The PDK used here is IHP SG13G2 with a modified .lib file: the timing, capacitance and power values were changed, while the .lef, .gds and wire RC files are unchanged. All results below are for the modified .lib, and differ from what the original PDK gives.

File: config.mk
export PLATFORM = ihp-sg13g2
export DESIGN_NAME = switch_debouncer
export DESIGN_NICKNAME = d
export VERILOG_FILES = /design/src/rtl/switch_debouncer.sv
export SDC_FILE = /design/constraint.sdc
export NUM_CORES = 1
export LEC_CHECK = 0
export BUFFER_PORTS_ARGS = -buffer_cell sg13g2_buf_4
export CAP_MARGIN = 20
export CORE_AREA = 24 24 151 123
export DETAILED_ROUTE_END_ITERATION = 8
export DIE_AREA = 0 0 175 147
export LIB_FILES = /design/modified/sg13g2_stdcell_typ_1p20V_25C.lib
export PLACE_DENSITY = 0.84
export SLEW_MARGIN = 20
export SYNTH_ARGS = -nofsm -noshare
export SYNTH_HDL_FRONTEND = slang
export SYNTH_SLANG_ARGS = --single-unit
File: constraint.sdc
create_clock -name clk -period 2.2 [get_ports clk]
set_input_delay 0.11 -clock clk [delete_from_list [all_inputs] [get_ports clk]]
set_output_delay 0.11 -clock clk [all_outputs]
set_load 0.05 [all_outputs]
File: src/rtl/switch_debouncer.sv
// switch_debouncer: two-flop synchronizer plus per-bit stability filter for
// raw board switches, with a sticky change/overrun handshake toward the CPU.
// Optional macro SWITCH_EDGE_EN enables per-bit sticky 0->1 capture on `rise`;
// when undefined `rise` is tied to 0 and no capture logic exists.

// One switch bit: synchronize, then accept a new level only after it has
// persisted for DEBOUNCE consecutive synchronized cycles.
module debounce_lane #(
    parameter int DEBOUNCE = 4
) (
    input  logic clk,
    input  logic clr,
    input  logic raw,
    output logic level,
    output logic upd
);
    localparam logic [7:0] CNT_MAX = 8'(DEBOUNCE - 1);

    logic       s1_q, s1_d;
    logic       s2_q, s2_d;
    logic       lvl_q, lvl_d;
    logic [7:0] cnt_q, cnt_d;

    // Next-state: any return to the accepted level discards the count.
    always_comb begin
        s1_d  = raw;
        s2_d  = s1_q;
        lvl_d = lvl_q;
        cnt_d = cnt_q;
        upd   = 1'b0;
        if (s2_q == lvl_q) begin
            cnt_d = 8'd0;
        end else if (cnt_q == CNT_MAX) begin
            lvl_d = s2_q;
            cnt_d = 8'd0;
            upd   = 1'b1;
        end else begin
            cnt_d = cnt_q + 8'd1;
        end
    end

    // Lane state registers; reset clears everything without signalling an update.
    always_ff @(posedge clk) begin
        if (clr) begin
            s1_q  <= 1'b0;
            s2_q  <= 1'b0;
            lvl_q <= 1'b0;
            cnt_q <= 8'd0;
        end else begin
            s1_q  <= s1_d;
            s2_q  <= s2_d;
            lvl_q <= lvl_d;
            cnt_q <= cnt_d;
        end
    end

    assign level = lvl_q;
endmodule

module switch_debouncer #(
    parameter int WIDTH    = 8,
    parameter int DEBOUNCE = 4
) (
    input  logic             clk,
    input  logic             clr,
    input  logic [WIDTH-1:0] sw_raw,
    output logic [WIDTH-1:0] swiches,
    output logic             change,
    output logic             overrun,
    input  logic             change_ack,
    output logic [WIDTH-1:0] rise
);
    typedef enum logic {IDLE = 1'b0, PENDING = 1'b1} state_t;

    logic [WIDTH-1:0] upd;
    logic             upd_any;
    state_t           state_q, state_d;
    logic             ovr_q, ovr_d;

    genvar gi;
    generate
        for (gi = 0; gi < WIDTH; gi++) begin : g_lane
            debounce_lane #(.DEBOUNCE(DEBOUNCE)) u_lane (
                .clk   (clk),
                .clr   (clr),
                .raw   (sw_raw[gi]),
                .level (swiches[gi]),
                .upd   (upd[gi])
            );
        end
    endgenerate

    assign upd_any = |upd;

    // Handshake next-state: a new update always wins over an ack; an ack
    // arriving with an update consumes the older event, so overrun clears.
    always_comb begin
        state_d = state_q;
        ovr_d   = ovr_q;
        case (state_q)
            IDLE: begin
                if (upd_any) state_d = PENDING;
            end
            PENDING: begin
                if (upd_any) begin
                    state_d = PENDING;
                    ovr_d   = !change_ack;
                end else if (change_ack) begin
                    state_d = IDLE;
                    ovr_d   = 1'b0;
                end
            end
            default: begin
                state_d = IDLE;
                ovr_d   = 1'b0;
            end
        endcase
    end

    // Handshake state registers.
    always_ff @(posedge clk) begin
        if (clr) begin
            state_q <= IDLE;
            ovr_q   <= 1'b0;
        end else begin
            state_q <= state_d;
            ovr_q   <= ovr_d;
        end
    end

    assign change  = (state_q == PENDING);
    assign overrun = ovr_q;

`ifdef SWITCH_EDGE_EN
    logic [WIDTH-1:0] rise_q, rise_d;

    // Sticky rising-edge capture: ack clears, a same-cycle rise re-sets.
    always_comb begin
        rise_d = change_ack ? '0 : rise_q;
        rise_d = rise_d | (upd & ~swiches);
    end

    // Rise capture register.
    always_ff @(posedge clk) begin
        if (clr) rise_q <= '0;
        else     rise_q <= rise_d;
    end

    assign rise = rise_q;
`else
    assign rise = '0;
`endif
endmodule

File: ihp-sg13g2_excerpts/config.mk
# From ihp-sg13g2/config.mk (excerpt)
# A value set with ?= is a default, which the design's own settings replace.
export DONT_USE_CELLS += \
sg13g2_lgcp_1 \
sg13g2_sighold \
sg13g2_slgcp_1 \
sg13g2_dfrbp_2
export CORE_MARGIN ?= 17.5
export PLACE_DENSITY ?= 0.65
export MIN_ROUTING_LAYER    ?= Metal2
export MAX_ROUTING_LAYER    ?= Metal5
File: ihp-sg13g2_excerpts/tech.lef
# From ihp-sg13g2/lef/sg13g2_tech.lef (excerpt)
LAYER Metal1
  TYPE ROUTING ;
  DIRECTION HORIZONTAL ;
  PITCH 0.42 ;
  WIDTH 0.16 ;
END Metal1
LAYER Metal2
  TYPE ROUTING ;
  DIRECTION VERTICAL ;
  PITCH 0.48 ;
  WIDTH 0.20 ;
END Metal2
LAYER Metal3
  TYPE ROUTING ;
  DIRECTION HORIZONTAL ;
  PITCH 0.42 ;
  WIDTH 0.20 ;
END Metal3
LAYER Metal4
  TYPE ROUTING ;
  DIRECTION VERTICAL ;
  PITCH 0.48 ;
  WIDTH 0.20 ;
END Metal4
LAYER Metal5
  TYPE ROUTING ;
  DIRECTION HORIZONTAL ;
  PITCH 0.42 ;
  WIDTH 0.20 ;
END Metal5
# From ihp-sg13g2/lef/sg13g2_stdcell.lef (excerpt)
SITE CoreSite
  CLASS CORE ;
  SIZE 0.48 BY 3.78 ;
END CoreSite
File: ihp-sg13g2_excerpts/setRC.tcl
# From ihp-sg13g2/setRC.tcl (excerpt)
# kohm/um and pF/um, for estimates until the routed wires are extracted.
set_layer_rc -layer Metal2 -resistance 2.53519E-03 -capacitance 1.69121E-04
set_layer_rc -layer Metal3 -resistance 1.54329E-03 -capacitance 1.82832E-04
set_layer_rc -layer Metal4 -resistance 6.31424E-04 -capacitance 1.66454E-04
set_layer_rc -layer Metal5 -resistance 6.84051E-04 -capacitance 8.57431E-05
set_wire_rc -signal -resistance 2.07259E-03 -capacitance 1.73072E-04
set_wire_rc -clock -resistance 2.48603E-03 -capacitance 1.44812E-04
File: ihp-sg13g2_excerpts/modified/cells.lib
/* modified .lib (not the original values) */
/* Excerpt of the modified library that the flow read. Cells: for some kinds of gate, the type with
   the most total area after synthesis (run 1). Some cells of the worst setup path after layout (run
   1) are included. Some of that path's arcs have their delay table, with only the index points near
   the path's slews and loads. Further tables are examples, with their first few index points only.
   Other cells, attributes and tables are omitted. */
/* /design/modified/sg13g2_stdcell_typ_1p20V_25C.lib (modified) */
library (sg13g2_stdcell_typ_1p20V_25C) {
  delay_model : table_lookup;
  capacitive_load_unit (1,pf);
  leakage_power_unit : "1pW";
  time_unit : "1ns";
  voltage_unit : "1V";
  nom_voltage : 1.2;
  power_lut_template (POWER_7x7ds1) {
    variable_1 : input_transition_time;
    variable_2 : total_output_net_capacitance;
  }
  lu_table_template (TIMING_DELAY_7x7ds1) {
    variable_1 : input_net_transition;
    variable_2 : total_output_net_capacitance;
  }
  power_lut_template (passive_POWER_7x1ds1) {
    variable_1 : input_transition_time;
  }
  cell (sg13g2_a21oi_1) {
    area : 9.072;
    cell_leakage_power : 52.6594;
    pin (Y) {
      direction : "output";
      function : "!((A1*A2)+B1)";
      max_capacitance : 0.3;
      timing () {
        related_pin : "A2";
        timing_sense : negative_unate;
        timing_type : combinational;
        cell_rise (TIMING_DELAY_7x7ds1) {
          index_1 ("0.0966, 0.174");
          index_2 ("0.001, 0.0234, 0.039");
          values ( \
            "0.118868, 0.314081, 0.443479", \
            "0.143194, 0.353891, 0.484534" \
          );
        }
      }
    }
    pin (A1) {
      direction : "input";
      capacitance : 0.0039181;
      rise_capacitance : 0.0038817;
      fall_capacitance : 0.0039545;
    }
    pin (A2) {
      direction : "input";
      capacitance : 0.00396434;
      rise_capacitance : 0.00402457;
      fall_capacitance : 0.00390411;
    }
    pin (B1) {
      direction : "input";
      capacitance : 0.00374178;
      rise_capacitance : 0.00383344;
      fall_capacitance : 0.00365013;
    }
  }
  cell (sg13g2_and2_1) {
    area : 9.072;
    cell_leakage_power : 97.7031;
    pin (X) {
      direction : "output";
      function : "(A*B)";
      max_capacitance : 0.3;
      timing () {
        related_pin : "A";
        timing_sense : positive_unate;
        timing_type : combinational;
        cell_rise (TIMING_DELAY_7x7ds1) {
          index_1 ("0.0186, 0.0966");
          index_2 ("0.001, 0.0234, 0.039");
          values ( \
            "0.0994462, 0.202623, 0.268178", \
            "0.147731, 0.252368, 0.317808" \
          );
        }
      }
    }
    pin (A) {
      direction : "input";
      capacitance : 0.00259341;
      rise_capacitance : 0.00259526;
      fall_capacitance : 0.00259155;
    }
    pin (B) {
      direction : "input";
      capacitance : 0.00258684;
      rise_capacitance : 0.00264129;
      fall_capacitance : 0.00253239;
    }
  }
  cell (sg13g2_buf_1) {
    area : 7.2576;
    cell_leakage_power : 63.9839;
    pin (X) {
      direction : "output";
      function : "A";
      max_capacitance : 0.3;
      timing () {
        related_pin : "A";
        timing_sense : positive_unate;
        timing_type : combinational;
        cell_rise (TIMING_DELAY_7x7ds1) {
          index_1 ("0.0186, 0.0966, 0.174");
          index_2 ("0.001, 0.0234");
          values ( \
            "0.0482099, 0.111856", \
            "0.0804851, 0.144751", \
            "0.100674, 0.165656" \
          );
        }
      }
    }
    pin (A) {
      direction : "input";
      capacitance : 0.00221812;
      rise_capacitance : 0.00224688;
      fall_capacitance : 0.00218937;
    }
  }
  cell (sg13g2_dfrbpq_1) {
    area : 48.9888;
    cell_leakage_power : 316.52;
    pin (Q) {
      direction : "output";
      function : "IQ";
      max_capacitance : 0.3;
      timing () {
        related_pin : "CLK";
        timing_sense : non_unate;
        timing_type : rising_edge;
        cell_fall (TIMING_DELAY_7x7ds1) {
          index_1 ("0.0186, 0.0966");
          index_2 ("0.001, 0.0234, 0.039");
          values ( \
            "0.214456, 0.290674, 0.338786", \
            "0.266733, 0.343126, 0.391428" \
          );
        }
      }
    }
    pin (CLK) {
      direction : "input";
      capacitance : 0.00232653;
      rise_capacitance : 0.00249425;
      fall_capacitance : 0.00213085;
      internal_power () {
        rise_power (passive_POWER_7x1ds1) {
          index_1 ("0.0186, 0.0966");
          values ( \
            "0.00740136, 0.00714254" \
          );
        }
      }
    }
    pin (D) {
      direction : "input";
      capacitance : 0.00119248;
      rise_capacitance : 0.00118401;
      fall_capacitance : 0.00120096;
    }
    pin (RESET_B) {
      direction : "input";
      capacitance : 0.00427279;
      rise_capacitance : 0.00428114;
      fall_capacitance : 0.00426584;
    }
    ff (IQ,IQN) {
      clear : "RESET_B'";
      clocked_on : "CLK";
      next_state : "D";
    }
  }
  cell (sg13g2_inv_1) {
    area : 5.4432;
    cell_leakage_power : 32.7617;
    pin (Y) {
      direction : "output";
      function : "!(A)";
      max_capacitance : 0.3;
      timing () {
        related_pin : "A";
        timing_sense : negative_unate;
        timing_type : combinational;
        cell_rise (TIMING_DELAY_7x7ds1) {
          index_1 ("0.0186, 0.0966, 0.174");
          index_2 ("0.001, 0.0234, 0.039");
          values ( \
            "0.0230325, 0.0950845, 0.143513", \
            "0.0446134, 0.142664, 0.193023", \
            "0.0553944, 0.180354, 0.236585" \
          );
        }
      }
    }
    pin (A) {
      direction : "input";
      capacitance : 0.00364166;
      rise_capacitance : 0.00370738;
      fall_capacitance : 0.00357595;
    }
  }
  cell (sg13g2_mux2_1) {
    area : 18.144;
    cell_leakage_power : 105.926;
    pin (X) {
      direction : "output";
      function : "(!S*A0)+(S*A1)";
      max_capacitance : 0.3;
      timing () {
        related_pin : "A0";
        timing_sense : positive_unate;
        timing_type : combinational;
        cell_rise (TIMING_DELAY_7x7ds1) {
          index_1 ("0.0186, 0.0966, 0.174");
          index_2 ("0.001, 0.0234, 0.039");
          values ( \
            "0.0715415, 0.135491, 0.175688", \
            "0.103701, 0.167952, 0.208236", \
            "0.125585, 0.190644, 0.231058" \
          );
        }
      }
    }
    pin (A0) {
      direction : "input";
      capacitance : 0.00328105;
      rise_capacitance : 0.00333115;
      fall_capacitance : 0.00323093;
    }
    pin (A1) {
      direction : "input";
      capacitance : 0.00340384;
      rise_capacitance : 0.00345374;
      fall_capacitance : 0.00335394;
    }
    pin (S) {
      direction : "input";
      capacitance : 0.00595937;
      rise_capacitance : 0.00601398;
      fall_capacitance : 0.00590476;
    }
  }
  cell (sg13g2_nand3_1) {
    area : 9.072;
    cell_leakage_power : 64.5168;
    pin (Y) {
      direction : "output";
      function : "!(A*B*C)";
      max_capacitance : 0.3;
      timing () {
        related_pin : "A";
        timing_sense : negative_unate;
        timing_type : combinational;
        cell_rise (TIMING_DELAY_7x7ds1) {
          index_1 ("0.0186, 0.0966, 0.174");
          index_2 ("0.001, 0.0234, 0.039");
          values ( \
            "0.0297176, 0.103689, 0.153846", \
            "0.0571813, 0.153547, 0.205317", \
            "0.0708093, 0.193167, 0.250902" \
          );
        }
      }
    }
    pin (A) {
      direction : "input";
      capacitance : 0.00334053;
      rise_capacitance : 0.00338226;
      fall_capacitance : 0.00329881;
    }
    pin (B) {
      direction : "input";
      capacitance : 0.00349101;
      rise_capacitance : 0.0036133;
      fall_capacitance : 0.00336872;
    }
    pin (C) {
      direction : "input";
      capacitance : 0.00345584;
      rise_capacitance : 0.00359629;
      fall_capacitance : 0.00331538;
    }
  }
  cell (sg13g2_nor2_1) {
    area : 7.2576;
    cell_leakage_power : 45.6079;
    pin (Y) {
      direction : "output";
      function : "!(A+B)";
      max_capacitance : 0.3;
      internal_power () {
        related_pin : "B";
        rise_power (POWER_7x7ds1) {
          index_1 ("0.0186, 0.0966");
          index_2 ("0.001, 0.0234");
          values ( \
            "0.00231879, 0.0027525", \
            "0.0022322, 0.00248956" \
          );
        }
      }
    }
    pin (A) {
      direction : "input";
      capacitance : 0.00322312;
      rise_capacitance : 0.00319291;
      fall_capacitance : 0.00325333;
    }
    pin (B) {
      direction : "input";
      capacitance : 0.0030942;
      rise_capacitance : 0.00317234;
      fall_capacitance : 0.00301606;
    }
  }
  cell (sg13g2_nor4_1) {
    area : 10.8864;
    pin (Y) {
      direction : "output";
      function : "!(A+B+C+D)";
      max_capacitance : 0.3;
      timing () {
        related_pin : "A";
        timing_sense : negative_unate;
        timing_type : combinational;
        cell_fall (TIMING_DELAY_7x7ds1) {
          index_1 ("0.174, 0.3294, 0.6408");
          index_2 ("0.001, 0.0234, 0.039");
          values ( \
            "0.131422, 0.261309, 0.327008", \
            "0.177382, 0.350364, 0.432021", \
            "0.240064, 0.481013, 0.591928" \
          );
        }
      }
    }
    pin (A) {
      direction : "input";
      capacitance : 0.00316595;
      rise_capacitance : 0.00312954;
      fall_capacitance : 0.00320236;
    }
    pin (B) {
      direction : "input";
      capacitance : 0.00318318;
      rise_capacitance : 0.0031735;
      fall_capacitance : 0.00319285;
    }
    pin (C) {
      direction : "input";
      capacitance : 0.00315067;
      rise_capacitance : 0.00316534;
      fall_capacitance : 0.00313599;
    }
    pin (D) {
      direction : "input";
      capacitance : 0.00300255;
      rise_capacitance : 0.00309993;
      fall_capacitance : 0.00290517;
    }
  }
  cell (sg13g2_o21ai_1) {
    area : 9.072;
    cell_leakage_power : 82.316;
    pin (Y) {
      direction : "output";
      function : "!((A1+A2)*B1)";
      max_capacitance : 0.3;
      timing () {
        related_pin : "A1";
        timing_sense : negative_unate;
        timing_type : combinational;
        cell_rise (TIMING_DELAY_7x7ds1) {
          index_1 ("0.0966, 0.174");
          index_2 ("0.001, 0.0234");
          values ( \
            "0.141115, 0.378927", \
            "0.168548, 0.419972" \
          );
        }
      }
    }
    pin (A1) {
      direction : "input";
      capacitance : 0.00401214;
      rise_capacitance : 0.00412237;
      fall_capacitance : 0.00390191;
    }
    pin (A2) {
      direction : "input";
      capacitance : 0.00397531;
      rise_capacitance : 0.00419777;
      fall_capacitance : 0.00375286;
    }
    pin (B1) {
      direction : "input";
      capacitance : 0.00381946;
      rise_capacitance : 0.00392655;
      fall_capacitance : 0.00371237;
    }
  }
  cell (sg13g2_or4_1) {
    area : 14.5152;
    cell_leakage_power : 58.3312;
    pin (X) {
      direction : "output";
      function : "(A+B+C+D)";
      max_capacitance : 0.3;
      timing () {
        related_pin : "B";
        timing_sense : positive_unate;
        timing_type : combinational;
        cell_fall (TIMING_DELAY_7x7ds1) {
          index_1 ("0.0966, 0.174");
          index_2 ("0.001, 0.0234, 0.039");
          values ( \
            "0.276442, 0.392272, 0.447357", \
            "0.302784, 0.419425, 0.474823" \
          );
        }
      }
    }
    pin (A) {
      direction : "input";
      capacitance : 0.00269136;
      rise_capacitance : 0.00270506;
      fall_capacitance : 0.00267767;
    }
    pin (B) {
      direction : "input";
      capacitance : 0.00259704;
      rise_capacitance : 0.00263354;
      fall_capacitance : 0.00256054;
    }
    pin (C) {
      direction : "input";
      capacitance : 0.00256297;
      rise_capacitance : 0.00261598;
      fall_capacitance : 0.00250996;
    }
    pin (D) {
      direction : "input";
      capacitance : 0.00247758;
      rise_capacitance : 0.00258603;
      fall_capacitance : 0.00236913;
    }
  }
  cell (sg13g2_tiehi) {
    area : 7.2576;
    cell_leakage_power : 24.3878;
    pin (L_HI) {
      direction : "output";
      function : "1";
    }
  }
  cell (sg13g2_xor2_1) {
    area : 14.5152;
    cell_leakage_power : 99.8012;
    pin (X) {
      direction : "output";
      function : "(A^B)";
      max_capacitance : 0.3;
      timing () {
        related_pin : "A";
        timing_sense : non_unate;
        timing_type : combinational;
        cell_rise (TIMING_DELAY_7x7ds1) {
          index_1 ("0.0186, 0.0966, 0.174");
          index_2 ("0.001, 0.0234");
          values ( \
            "0.0475682, 0.15444", \
            "0.0707451, 0.181251", \
            "0.0849285, 0.20382" \
          );
        }
      }
      internal_power () {
        related_pin : "B";
        rise_power (POWER_7x7ds1) {
          index_1 ("0.0186, 0.0966, 0.174");
          index_2 ("0.001, 0.0234, 0.039");
          values ( \
            "0.00801527, 0.00754299, 0.00729882", \
            "0.00722923, 0.00716661, 0.00700885", \
            "0.00705366, 0.00707755, 0.00696178" \
          );
        }
      }
    }
    pin (A) {
      direction : "input";
      capacitance : 0.00563036;
      rise_capacitance : 0.00569738;
      fall_capacitance : 0.00556334;
    }
    pin (B) {
      direction : "input";
      capacitance : 0.0050329;
      rise_capacitance : 0.00511243;
      fall_capacitance : 0.00495336;
    }
  }
}
(results with the modified .lib)
The excerpt's cells in the synthesized netlist (run 1)

Instances and area:

| library cell     | count | area of all instances (um^2) |
|---|---|---|
| dfrbpq_1         | 90    | 4409.0 |
| nor2_1           | 74    | 537.1 |
| xor2_1           | 35    | 508.0 |
| nand3_1          | 25    | 226.8 |
| buf_1            | 25    | 181.4 |
| mux2_1           | 8     | 145.2 |
| and2_1           | 10    | 90.7 |
| or4_1            | 6     | 87.1 |
| nor4_1           | 6     | 65.3 |
| o21ai_1          | 5     | 45.4 |
| inv_1            | 8     | 43.5 |
| a21oi_1          | 1     | 9.1 |
| tiehi            | 1     | 7.3 |
| other types (12) | 87    | 968.9 |
| total            | 381   | 7324.7 |

Worst setup path after layout (run 1), arc by arc

Extracted parasitics: loads include the wires, and delays are computed at the effective capacitance, not at the whole load.

Path kind: flip-flop to flip-flop
Launch clock arrival: 0.3121 ns

Arcs:

| library cell | arc      | edges        | wire delay to the input (ns) | input slew (ns) | fanout | output load (pF) | arc delay (ns) |
|---|---|---|---|---|---|---|---|
| dfrbpq_1     | CLK to Q | rise to fall | 0.0000                       | 0.0299          | 5      | 0.0251           | 0.3033 |
| or4_1        | B to X   | fall to fall | 0.0003                       | 0.1150          | 1      | 0.0041           | 0.2985 |
| or4_1        | C to X   | fall to fall | 0.0000                       | 0.0596          | 3      | 0.0198           | 0.3363 |
| o21ai_1      | A1 to Y  | fall to rise | 0.0002                       | 0.1323          | 1      | 0.0095           | 0.2459 |
| nor4_1       | A to Y   | rise to fall | 0.0002                       | 0.1942          | 2      | 0.0108           | 0.1964 |
| a21oi_1      | A2 to Y  | fall to rise | 0.0000                       | 0.1340          | 1      | 0.0060           | 0.1757 |

Arrival: 1.8691 ns
Data required time: 2.3141 ns
Path slack: 0.4450 ns

(results with the modified .lib)
==> qor.yml, run 1 <==
power_w: 0.00241
rrSetupSlack_ns: 0.45
hold_viol: 0
multi_input_area_um2: 2680
switching_power_w: 0.000413
comb_power_share: 0.032
cts_root_buffer: "buf_4"
grt_antenna_before_repair: 0
via_per_inst: 5.09
hold_class: "in -> reg"
drcViolationCount: 0
taps: 0
yosys.cell_types.count: 25
failed_checks: "fanout limit"
grt_max_degree: 17
dieArea_um2: 25700
wire_per_inst_um: 19.3
first_pass_iters: 4
clkPwrFrac: 0.344
p_int_w: 0.00199
skew_ns: 0.00582
finalSetupViolCount: 0
grtUsageTotal: 0.0555
cts_tree: "built"
clock_sinks: 90
die_y_um: 147
ant_nets: 0
synth.avg_cell_area_um2: 19.2
cts_buffers: 17
drv_fanout: 1
initial_core_util: 0.612
clk_pin_slew_ns: 0.03
period_minus_slack_ns: 1.75
hold_buffers: 9
cts.path.max_buffers: 2
worstPathArrival_ns: 1.87
postCtsSetupBuffers: 0
cp-end-kind: "flip-flop"
ff_latch_area_um2: 4410
syn_area_um2: 7320
power.leakage_nw: 121
gp_congestion: 0.483
grt_overflow_total: 0
n_antenna_cell: 0
port_buffers: 20
path_max_fanout: 5
drv_slew: 0
crit_type: "reg -> reg"
ys_ff_latch: 90
cp.required_ns: 2.31
metal2_length_um: 5740
power_frac_seq: 0.624
swShare: 0.172
fp-row-count: 25
cts_resized: 0
metal4_length_um: 115
vias: 2593
grt_pass1_vias: 2739
fin_crit_sh: 0.798
layout_common_cells: "dfrbpq_1 (90), tiehi (90), nor2_1 (74)"
seq_area_frac_synth: 0.602
drt_iter0_drc: 107
rsz0062_at_grt: "no"
pin_count: 29
layout-drive-gt1-share: 0.0845
grt_pass1_wl_um: 16600
tightest_slew_ns: 0.401
syn_to_final_growth_pct: 19.6
routed_wl_um: 9820
yosys_warnings: 1
max_slew_margin: 0.840
fill_cells: 514
wl_metal3_um: 3960
die_w_um: 175
core_area_um2: 12000
clock.fmax_ghz: 0.570
nets: 516
netlist_instances: 381
htree_num_levels: 4
insertion_delay_ns: 0.32
dp_hpwl_um: 7510
finalSetupTns_ns: 0
cp-start-kind: "flip-flop"
power.density_nw_per_um2: 275
status: "complete, but fails checks"
max_cap_viol_count: 0
ir_worst_vdd_v: 0.00500
==> synthesized netlist by cell type <==
| cell type | instances | area share |
|---|---|---|
| nor3_1 | 3 | 0.0037 |
| nor4_1 | 6 | 0.0089 |
| nand2_1 | 15 | 0.015 |
| nand2b_1 | 1 | 0.0012 |
| inv_1 | 8 | 0.0059 |
| xor2_1 | 35 | 0.069 |
| nand3_1 | 25 | 0.031 |
| mux2_1 | 8 | 0.020 |
| tielo | 1 | 0.00099 |
| xnor2_1 | 30 | 0.059 |
| dfrbpq_1 | 90 | 0.60 |
| or3_1 | 1 | 0.0017 |
| and4_1 | 2 | 0.0040 |
| a21oi_1 | 1 | 0.0012 |
| nand4_1 | 13 | 0.019 |
| o21ai_1 | 5 | 0.0062 |
| or2_1 | 1 | 0.0012 |
| nand3b_1 | 1 | 0.0017 |
| and3_1 | 1 | 0.0017 |
| and2_1 | 10 | 0.012 |
| nor2b_1 | 18 | 0.022 |
| tiehi | 1 | 0.00099 |
| buf_1 | 25 | 0.025 |
| nor2_1 | 74 | 0.073 |
| or4_1 | 6 | 0.012 |
==> kinds of logic (layout without fill, tap and decap cells) <==
| family | Yosys count | after routing | synth area share |
|---|---|---|---|
| and+or+nand+nor | 177 | 177 | 0.209 |
| DFF | 90 | 90 | 0.602 |
| xor gates and xnor gates | 65 | 65 | 0.129 |
| buffers and inverters | 33 | 65 | 0.0307 |
| muxes | 8 | 8 | 0.0198 |
| AOI/OAI and AO/OA | 6 | 6 | 0.00743 |
| other | 2 | 98 | 0.00198 |
==> metrics by stage <==
stage,hold WS [ns],std cells,utilization,setup slack [ns],cell area (µm²)
floorplan,0.246,477,-,0.729,8020
global placement,0.298,477,0.682,0.588,8170
global route,0.0913,509,0.732,0.355,8760
CTS,0.0750,509,0.732,0.461,8760
finish,0.0888,509,0.732,0.445,8760
detailed placement,0.316,477,0.682,0.496,8170
==> power groups by stage <==
stage	Combinational (W)	Clock [W]	Sequential, W
global route	0.0000861	0.000917	0.00150
finish	0.0000764	0.000829	0.00150
floorplan	0.0000520	0	0.00151
detailed placement	0.0000640	0	0.00152
global placement	0.0000627	0	0.00152
CTS	0.0000725	0.000851	0.00150
==> layout make-up <==
class | instances | share of cell area
flip-flops and latches | 90 | 0.503
multi-input cells | 256 | 0.306
tie cells | 98 | 0.0812
repair buffers | 34 | 0.0541
clock buffers | 23 | 0.0510
inverters | 8 | 0.00497
==> critical path, cell delays in order (launching register included) <==
cell and delay, ns:
dfrbpq_1 0.30, or4_1 0.30, or4_1 0.34, o21ai_1 0.25, nor4_1 0.20, a21oi_1 0.18
==> sequential cells by signal, indices dropped and copies added (netlist names) <==
name and flops:
g_lane.u_lane.level 8, g_lane.u_lane.s1_q 8, g_lane.u_lane.s2_q 8, change 1, overrun 1, g_lane.u_lane.cnt_q 64
==> final timing paths <==
check                          endpoint  cells after the start                 startpoint
setup / recovery                 change                      5  g_lane[0].u_lane.cnt_q[4]
hold / removal                  overrun                      4                 change_ack
setup reg to reg                 change                      5  g_lane[0].u_lane.cnt_q[4]
hold reg to reg   g_lane[5].u_lane.s2_q                      1      g_lane[5].u_lane.s1_q
==> layer usage <==
metal	track usage	up-vias	share of wire
Metal3	0.0844	28	0.40
Metal4	0	0	0.012
Metal5	0	-	0
Metal2	0.145	1104	0.58
Metal1	-	1461	-
Power figures use the tool's default switching activity.
==> run 2: changes to the inputs <==
- ABC_AREA: not set -> 1
- CORE_AREA: 24 24 151 123 -> 24 24 158 128
- DIE_AREA: 0 0 175 147 -> 0 0 182 152
- PLACE_DENSITY: 0.84 -> 0.81
- clock period: 2.2 -> 1.8 ns (I/O delays scaled with it)
(results with the modified .lib)
==> run 2 against run 1 <==
Core utilization shrank 1.7 points. Sequential power grew 22%. Area after synthesis grew 8.5%. Synthesized cell count grew 42%. Clock power grew 25%. Hold slack gained 0.043 ns. Die area grew 7.5%. Non-clock buffer count shrank 2. Sequential share of layout area shrank 3.4 points. Highest routed layer unchanged. The flow still finishes with violations (fanout limit). Sequential cell count is the same. First-iteration DRC count grew 74%. Setup slack lost 0.15 ns.
==> qor.yml, run 2 <==
cp-start-kind: "flip-flop"  # unchanged
seq_area_frac_synth: 0.555  # was 0.602
grt_max_degree: 17  # unchanged
n_antenna_cell: 0  # unchanged
taps: 0  # unchanged
initial_core_util: 0.604  # was 0.612
yosys_warnings: 1  # unchanged
nets: 681  # was 516
crit_type: "reg -> reg"  # unchanged
clock_sinks: 90  # unchanged
syn_area_um2: 7950  # was 7320 µm²
rrSetupSlack_ns: 0.30  # was 0.45 ns
max_slew_margin: 0.902  # was 0.840
slowest_delay_ns: 0.28  # was 0.34 ns
fill_cells: 613  # was 514
grt_antenna_before_repair: 0  # unchanged
cts_resized: 0  # unchanged
final_cells: 674  # was 509
first_pass_iters: 4  # unchanged
gp_congestion: 0.475  # was 0.483
reg2reg_depth: 8  # was 5
layout-drive-gt1-share: 0.145  # was 0.0845
core_area_um2: 13200  # was 12000 µm²
cp-endpoint: "g_lane[1].u_lane.cnt_q[7]"  # was change
port_buffers: 20  # unchanged
yosys-top-cells-count: "nand2_1 (112), inv_1 (98), dfrbpq_1 (90)"  # was dfrbpq_1 (90), nor2_1 (74), xor2_1 (35)
postCtsSetupBuffers: 0  # unchanged
cts_tree: "built"  # unchanged
hold_viol: 0  # unchanged
cpMaxStageDelayCell: "dfrbpq_1"  # was or4_1
clock.fmax_ghz: 0.666  # was 0.570 GHz
drt_iter0_drc: 186  # was 107
cts_buffers: 17  # unchanged
drv_slew: 0  # unchanged
finalSetupViolCount: 0  # unchanged
dp_hpwl_um: 8790  # was 7510 µm
status: "complete, but fails checks"  # unchanged
clk_pin_slew_ns: 0.03  # about the same
wire_per_inst_um: 16.5  # was 19.3 µm
synth.top_cell.area_share: 0.555  # was 0.602
r2r-start: "g_lane[1].u_lane.cnt_q[0]"  # was g_lane[0].u_lane.cnt_q[4]
dieArea_um2: 27700  # was 25700 µm²
ys_ff_latch: 90  # unchanged
fin_crit_sh: 0.835  # was 0.798
insertion_delay_ns: 0.32  # about the same
hold_class: "in -> reg"  # unchanged
grt_pass1_wl_um: 18800  # was 16600 µm
crit_chain: "nand2_2, inv_2, nand3_1, nor2_2, nand2_2, inv_2, nand3_1, a21oi_1"  # was or4_1, or4_1, o21ai_1, nor4_1, a21oi_1
hold_buffers: 8  # was 9
cp.required_ns: 1.94  # was 2.31 ns
failed_checks: "fanout limit"  # unchanged
ant_nets: 0  # unchanged
max_cap_viol_count: 0  # unchanged
multi_input_area_um2: 2680  # about the same
vias: 3204  # was 2593
power.leakage_nw: 140  # was 121 nW
power.density_nw_per_um2: 316  # was 275 nW/µm²
drcViolationCount: 0  # unchanged
tightest_slew_ns: 0.245  # was 0.401 ns
fp-row-count: 26  # was 25
regMostFlops: "g_lane.u_lane.cnt_q"  # unchanged
cp-end-kind: "flip-flop"  # unchanged
ys.flop_type: "dfrbpq_1"  # unchanged
grt_overflow_total: 0  # unchanged
skew_ns: 0.00419  # was 0.00582 ns
netlist_top_cells_area: "dfrbpq_1 (55%), nand2_1 (10%), inv_1 (6.7%)"  # was dfrbpq_1 (60%), nor2_1 (7.3%), xor2_1 (6.9%)
die_w_um: 182  # was 175 µm
synth.avg_cell_area_um2: 14.7  # was 19.2 µm²
cts_root_buffer: "buf_4"  # unchanged
ir_worst_vdd_v: 0.00335  # was 0.00500 V
htree_num_levels: 4  # unchanged
layout_common_cells: "nand2_1 (112), inv_1 (98), dfrbpq_1 (90), tiehi (90), nand3_1 (50)"  # was dfrbpq_1 (90), tiehi (90), nor2_1 (74)
startpoint: "g_lane[1].u_lane.cnt_q[0]"  # was g_lane[0].u_lane.cnt_q[4]
via_per_inst: 4.75  # was 5.09
ff_latch_area_um2: 4410  # unchanged
yosys.cell_types.count: 22  # was 25
path_max_fanout: 4  # was 5
placedCellCount: 643  # was 477
finalSetupTns_ns: 0  # unchanged
drv_fanout: 1  # unchanged
largest_reg_flops: 64  # unchanged
routed_wl_um: 11100  # was 9820 µm
syn_to_final_growth_pct: 18.3  # was 19.6%
die_y_um: 152  # was 147 µm
pin_count: 29  # unchanged
worstPathArrival_ns: 1.64  # was 1.87 ns
post-synth-top-count-cell: "nand2_1"  # was dfrbpq_1
grtUsageTotal: 0.0584  # was 0.0555
grt_pass1_vias: 3275  # was 2739
netlist_instances: 542  # was 381
synth_top_cell_by_area: "dfrbpq_1"  # unchanged
rsz0062_at_grt: "no"  # unchanged
period_minus_slack_ns: 1.50  # was 1.75 ns
cts.path.max_buffers: 2  # unchanged
r2r-end: "g_lane[1].u_lane.cnt_q[7]"  # was change
mostFrequentLayoutCell: "nand2_1"
-- run 2: cell count changes after synthesis, moves of 25 or more --
cell,previous run,this run
nor2_1,74,20
a21oi_1,1,34
xor2_1,35,8
nand2_1,15,112
inv_1,8,98
nand3_1,25,50
xnor2_1,30,0
-- run 2: critical path, delay by kind of cell, from the launching register on --
| family | cells | cell delay, ns |
|---|---|---|
| flip-flops | 1 | 0.28 |
| AND/OR/NAND/NOR | 5 | 0.79 |
| buffers and inverters | 2 | 0.12 |
| AO/OA/AOI/OAI | 1 | 0.12 |
-- run 2: metal layers --
| layer | share of wire | routed length [µm] | vias to the layer above | global-route usage |
|---|---|---|---|---|
| Metal4 | 0.026 | 283 | 0 | 0.00112 |
| Metal3 | 0.39 | 4350 | 59 | 0.0852 |
| Metal2 | 0.58 | 6470 | 1305 | 0.155 |
| Metal1 | - | - | 1840 | - |
| Metal5 | 0 | 0 | - | 0 |
-- run 2: cell families (layout without fill, tap and decap cells) --
kind of cell              after synthesis  in the layout  synth area share
AOI/OAI and AO/OA                      36             36            0.0416
other                                   2             98           0.00183
buffers and inverters                 140            176             0.106
xor gates and xnor gates                8              8            0.0146
and+or+nand+nor                       266            266             0.281
DFF                                    90             90             0.555
-- run 2: worst min path at each step --
| stage | cells after the start | slack, ns | endpoint | startpoint |
|---|---|---|---|---|
| floorplan | 1 | 0.23 | g_lane[0].u_lane.s1_q | sw_raw[0] |
| global placement | 2 | 0.29 | g_lane[4].u_lane.s1_q | sw_raw[4] |
| detailed placement | 2 | 0.30 | g_lane[4].u_lane.s1_q | sw_raw[4] |
| CTS | 5 | 0.12 | overrun | change_ack |
| global route | 5 | 0.12 | overrun | change_ack |
| finish | 5 | 0.13 | overrun | change_ack |
-- run 2: layout make-up --
cell class / instances / share of cell area
flip-flops and latches: 90 / 0.469
clock buffers: 23 / 0.0475
tie cells: 98 / 0.0757
repair buffers: 32 / 0.0479
multi-input cells: 310 / 0.285
inverters: 121 / 0.0749
-- run 2: through the flow --
step | power (W) | hold WS (ns) | utilization | area (µm²) | setup slack, ns
after CTS | 0.00300 | 0.124 | 0.714 | 9400 | 0.314
after global placement | 0.00193 | 0.291 | 0.670 | 8820 | 0.437
after floorplan | 0.00192 | 0.226 | - | 8640 | 0.546
final | 0.00297 | 0.132 | 0.714 | 9400 | 0.297
after detailed placement | 0.00194 | 0.296 | 0.670 | 8820 | 0.328
after global routing | 0.00310 | 0.119 | 0.714 | 9400 | 0.174
-- run 2: power by group --
| part | total [W] | internal [W] | switching, W |
|---|---|---|---|
| sequential | 0.00183 | 0.00183 | 0.00000636 |
| clock | 0.00104 | 0.000578 | 0.000457 |
| combinational | 0.0000986 | 0.0000335 | 0.0000651 |
| total | 0.00297 | 0.00244 | 0.000528 |
==> run 3: changes to the inputs <==
- clock period: 1.8 -> 1.4 ns (I/O delays scaled with it)
(results with the modified .lib)
==> run 3 against run 2 <==
The flow still finishes with violations (fanout limit). Total power grew 28%. Die area stayed put. Cell area increased by 6.0%. Global-route usage about the same. Clock-buffer cell count unchanged. Sequential share of layout area fell by 2.3 points. Combinational power grew 36%. Sequential cell count is the same. Fmax is 10% higher. Routed wire length grew 9.9%. Clock power rose by 27%. Hold slack worse by 0.0060 ns.
==> qor.yml, run 3 (synthesis gave the netlist of run 2 again) <==
die_w_um: 182  # unchanged
routed_wl_um: 12200  # was 11100 µm
core_area_um2: 13200  # unchanged
cts.path.max_buffers: 2  # unchanged
cp-start-kind: "flip-flop"  # unchanged
first_pass_iters: 4  # unchanged
placedCellCount: 656  # was 643
clock.fmax_ghz: 0.732  # was 0.666 GHz
power.density_nw_per_um2: 382  # was 316 nW/µm²
hold_viol: 0  # unchanged
htree_num_levels: 4  # unchanged
n_antenna_cell: 0  # unchanged
setup_slack_ns: 0.0343  # was 0.297 ns
dp_worst_setup_slack_ns: -0.00770  # was 0.328 ns
cp-end-kind: "flip-flop"  # unchanged
crit_chain: "nand2_2, inv_4, nand3_1, nor2_2, nand2_2, inv_2, nand3_1, a21oi_1"  # was nand2_2, inv_2, nand3_1, nor2_2, nand2_2, inv_2, nand3_1, a21oi_1
hold_class: "in -> reg"  # unchanged
finalSetupTns_ns: 0  # unchanged
rsz0062_at_grt: "yes"  # was no
switching_power_w: 0.000668  # was 0.000528 W
nets: 734  # was 681
clk_pin_slew_ns: 0.03  # about the same
drv_slew: 0  # unchanged
insertion_delay_ns: 0.32  # about the same
layout_common_cells: "nand2_1 (98), tiehi (90), inv_1 (82)"  # was nand2_1 (112), inv_1 (98), dfrbpq_1 (90), tiehi (90), nand3_1 (50)
failed_checks: "fanout limit"  # unchanged
grt_pass1_wl_um: 19100  # was 18800 µm
cts_tree: "built"  # unchanged
regMostFlops: "g_lane.u_lane.cnt_q"  # unchanged
grt_max_degree: 17  # unchanged
layout-drive-gt1-share: 0.216  # was 0.145
ant_nets: 0  # unchanged
power_frac_seq: 0.619  # was 0.618
vias: 3499  # was 3204
finalSetupViolCount: 0  # unchanged
comb_power_share: 0.035  # was 0.033
power_w: 0.00381  # was 0.00297 W
crit_type: "reg -> reg"  # unchanged
initial_core_util: 0.604  # unchanged
ir_worst_vdd_v: 0.00972  # was 0.00335 V
gp_congestion: 0.481  # was 0.475
swShare: 0.175  # was 0.178
skew_ns: 0.00449  # was 0.00419 ns
cts_buffers: 17  # unchanged
tightest_slew_ns: 0.182  # was 0.245 ns
clock_sinks: 90  # unchanged
worstPathArrival_ns: 1.50  # was 1.64 ns
critPathTopFamily: "simple AND/OR/NAND/NOR gates"  # unchanged
grt_overflow_total: 0  # unchanged
die_y_um: 152  # unchanged
cp.required_ns: 1.53  # was 1.94 ns
max_slew_margin: 0.927  # was 0.902
max_cap_viol_count: 0  # unchanged
drt_iter0_drc: 234  # was 186
drcViolationCount: 0  # unchanged
dieArea_um2: 27700  # unchanged
via_per_inst: 4.81  # was 4.75
mostFrequentLayoutCell: "nand2_1"  # unchanged
fin_crit_sh: 0.976  # was 0.835
p_int_w: 0.00314  # was 0.00244 W
cpMaxStageDelayCell: "dfrbpq_2"  # was dfrbpq_1
final_cells: 727  # was 674
fp-row-count: 26  # unchanged
wire_per_inst_um: 16.8  # was 16.5 µm
grtUsageTotal: 0.0582  # was 0.0584
pin_count: 29  # unchanged
slowest_delay_ns: 0.28  # about the same
status: "complete, but fails checks"  # unchanged
power.leakage_nw: 134  # was 140 nW
fill_cells: 542  # was 613
path_buf_inv: 2  # unchanged
path_max_fanout: 3  # was 4
period_minus_slack_ns: 1.37  # was 1.50 ns
fin_util: 0.757  # was 0.714
syn_to_final_growth_pct: 25.3  # was 18.3%
clkPwrFrac: 0.345  # was 0.349
cts_root_buffer: "buf_4"  # unchanged
drv_fanout: 1  # unchanged
dp_hpwl_um: 8690  # was 8790 µm
port_buffers: 20  # unchanged
grt_antenna_before_repair: 0  # unchanged
grt_pass1_vias: 3408  # was 3275
taps: 0  # unchanged
largest_reg_flops: 64  # unchanged
-- run 3: cell count changes in the layout (fill, tap and decap cells not counted) --
cell	delta
nand2_2	+14
a21oi_2	+1
inv_2	+16
buf_1	+50
nand2_1	-14
dfrbpq_2	+17
buf_2	+1
dlygate4sd3_1	+1
dfrbpq_1	-17
inv_1	-16
buf_8	+1
nor2_1	-9
a21oi_1	-1
nor2_2	+9
-- run 3: what timing repair did --
item                                   CTS  global route
setup endpoints to repair                2            30
resized for setup                        8            50
pin swaps                                6            43
endpoints found under the hold margin   10             0
setup buffers                            3            36
hold buffers                             9             0
-- run 3: layout make-up --
| type | instances | area [µm²] | area share |
|---|---|---|---|
| clock buffers | 23 | 446 | 0.0448 |
| inverters | 121 | 733 | 0.0736 |
| multi-input cells | 310 | 2770 | 0.278 |
| flip-flops and latches | 90 | 4440 | 0.446 |
| tie cells | 98 | 711 | 0.0714 |
| repair buffers | 85 | 862 | 0.0865 |
-- run 3: per-layer routing --
layer	global-route usage	vias to the layer above	routed length (µm)
Metal5	0	-	4
Metal4	0	2	335
Metal3	0.0847	64	4530
Metal2	0.156	1478	7320
Metal1	-	1955	-
-- run 3: final timing paths --
kind | depth (start not counted) | slack [ns] | from | endpoint
setup / recovery | 8 | 0.03 | g_lane[7].u_lane.cnt_q[0] | g_lane[7].u_lane.cnt_q[7]
hold / removal | 5 | 0.13 | change_ack | overrun
setup reg to reg | 8 | 0.03 | g_lane[7].u_lane.cnt_q[0] | g_lane[7].u_lane.cnt_q[7]
hold reg to reg | 1 | 0.37 | g_lane[4].u_lane.s1_q | g_lane[4].u_lane.s2_q
-- run 3: worst reg2reg max path, delay by kind of cell (launching register included) --
kind / cells / stage delay, ns
AND/OR/NAND/NOR: 5 / 0.66
flip-flops: 1 / 0.28
AO/OA/AOI/OAI: 1 / 0.12
buffers and inverters: 2 / 0.11
-- run 3: metrics by stage --
stage	area (µm²)	hold slack (ns)
after global routing	9960	0.147
after global placement	8930	0.251
after floorplan	8640	0.206
after CTS	9570	0.109
after detailed placement	8930	0.257
final	9960	0.126
-- run 3: power by group through the flow --
stage / Sequential (W) / Combinational [W] / Clock (W)
final: 0.00236 / 0.000134 / 0.00132
after global routing: 0.00236 / 0.000150 / 0.00147
after CTS: 0.00236 / 0.000125 / 0.00136
after detailed placement: 0.00238 / 0.000112 / 0
after global placement: 0.00238 / 0.000110 / 0
after floorplan: 0.00238 / 0.0000892 / 0
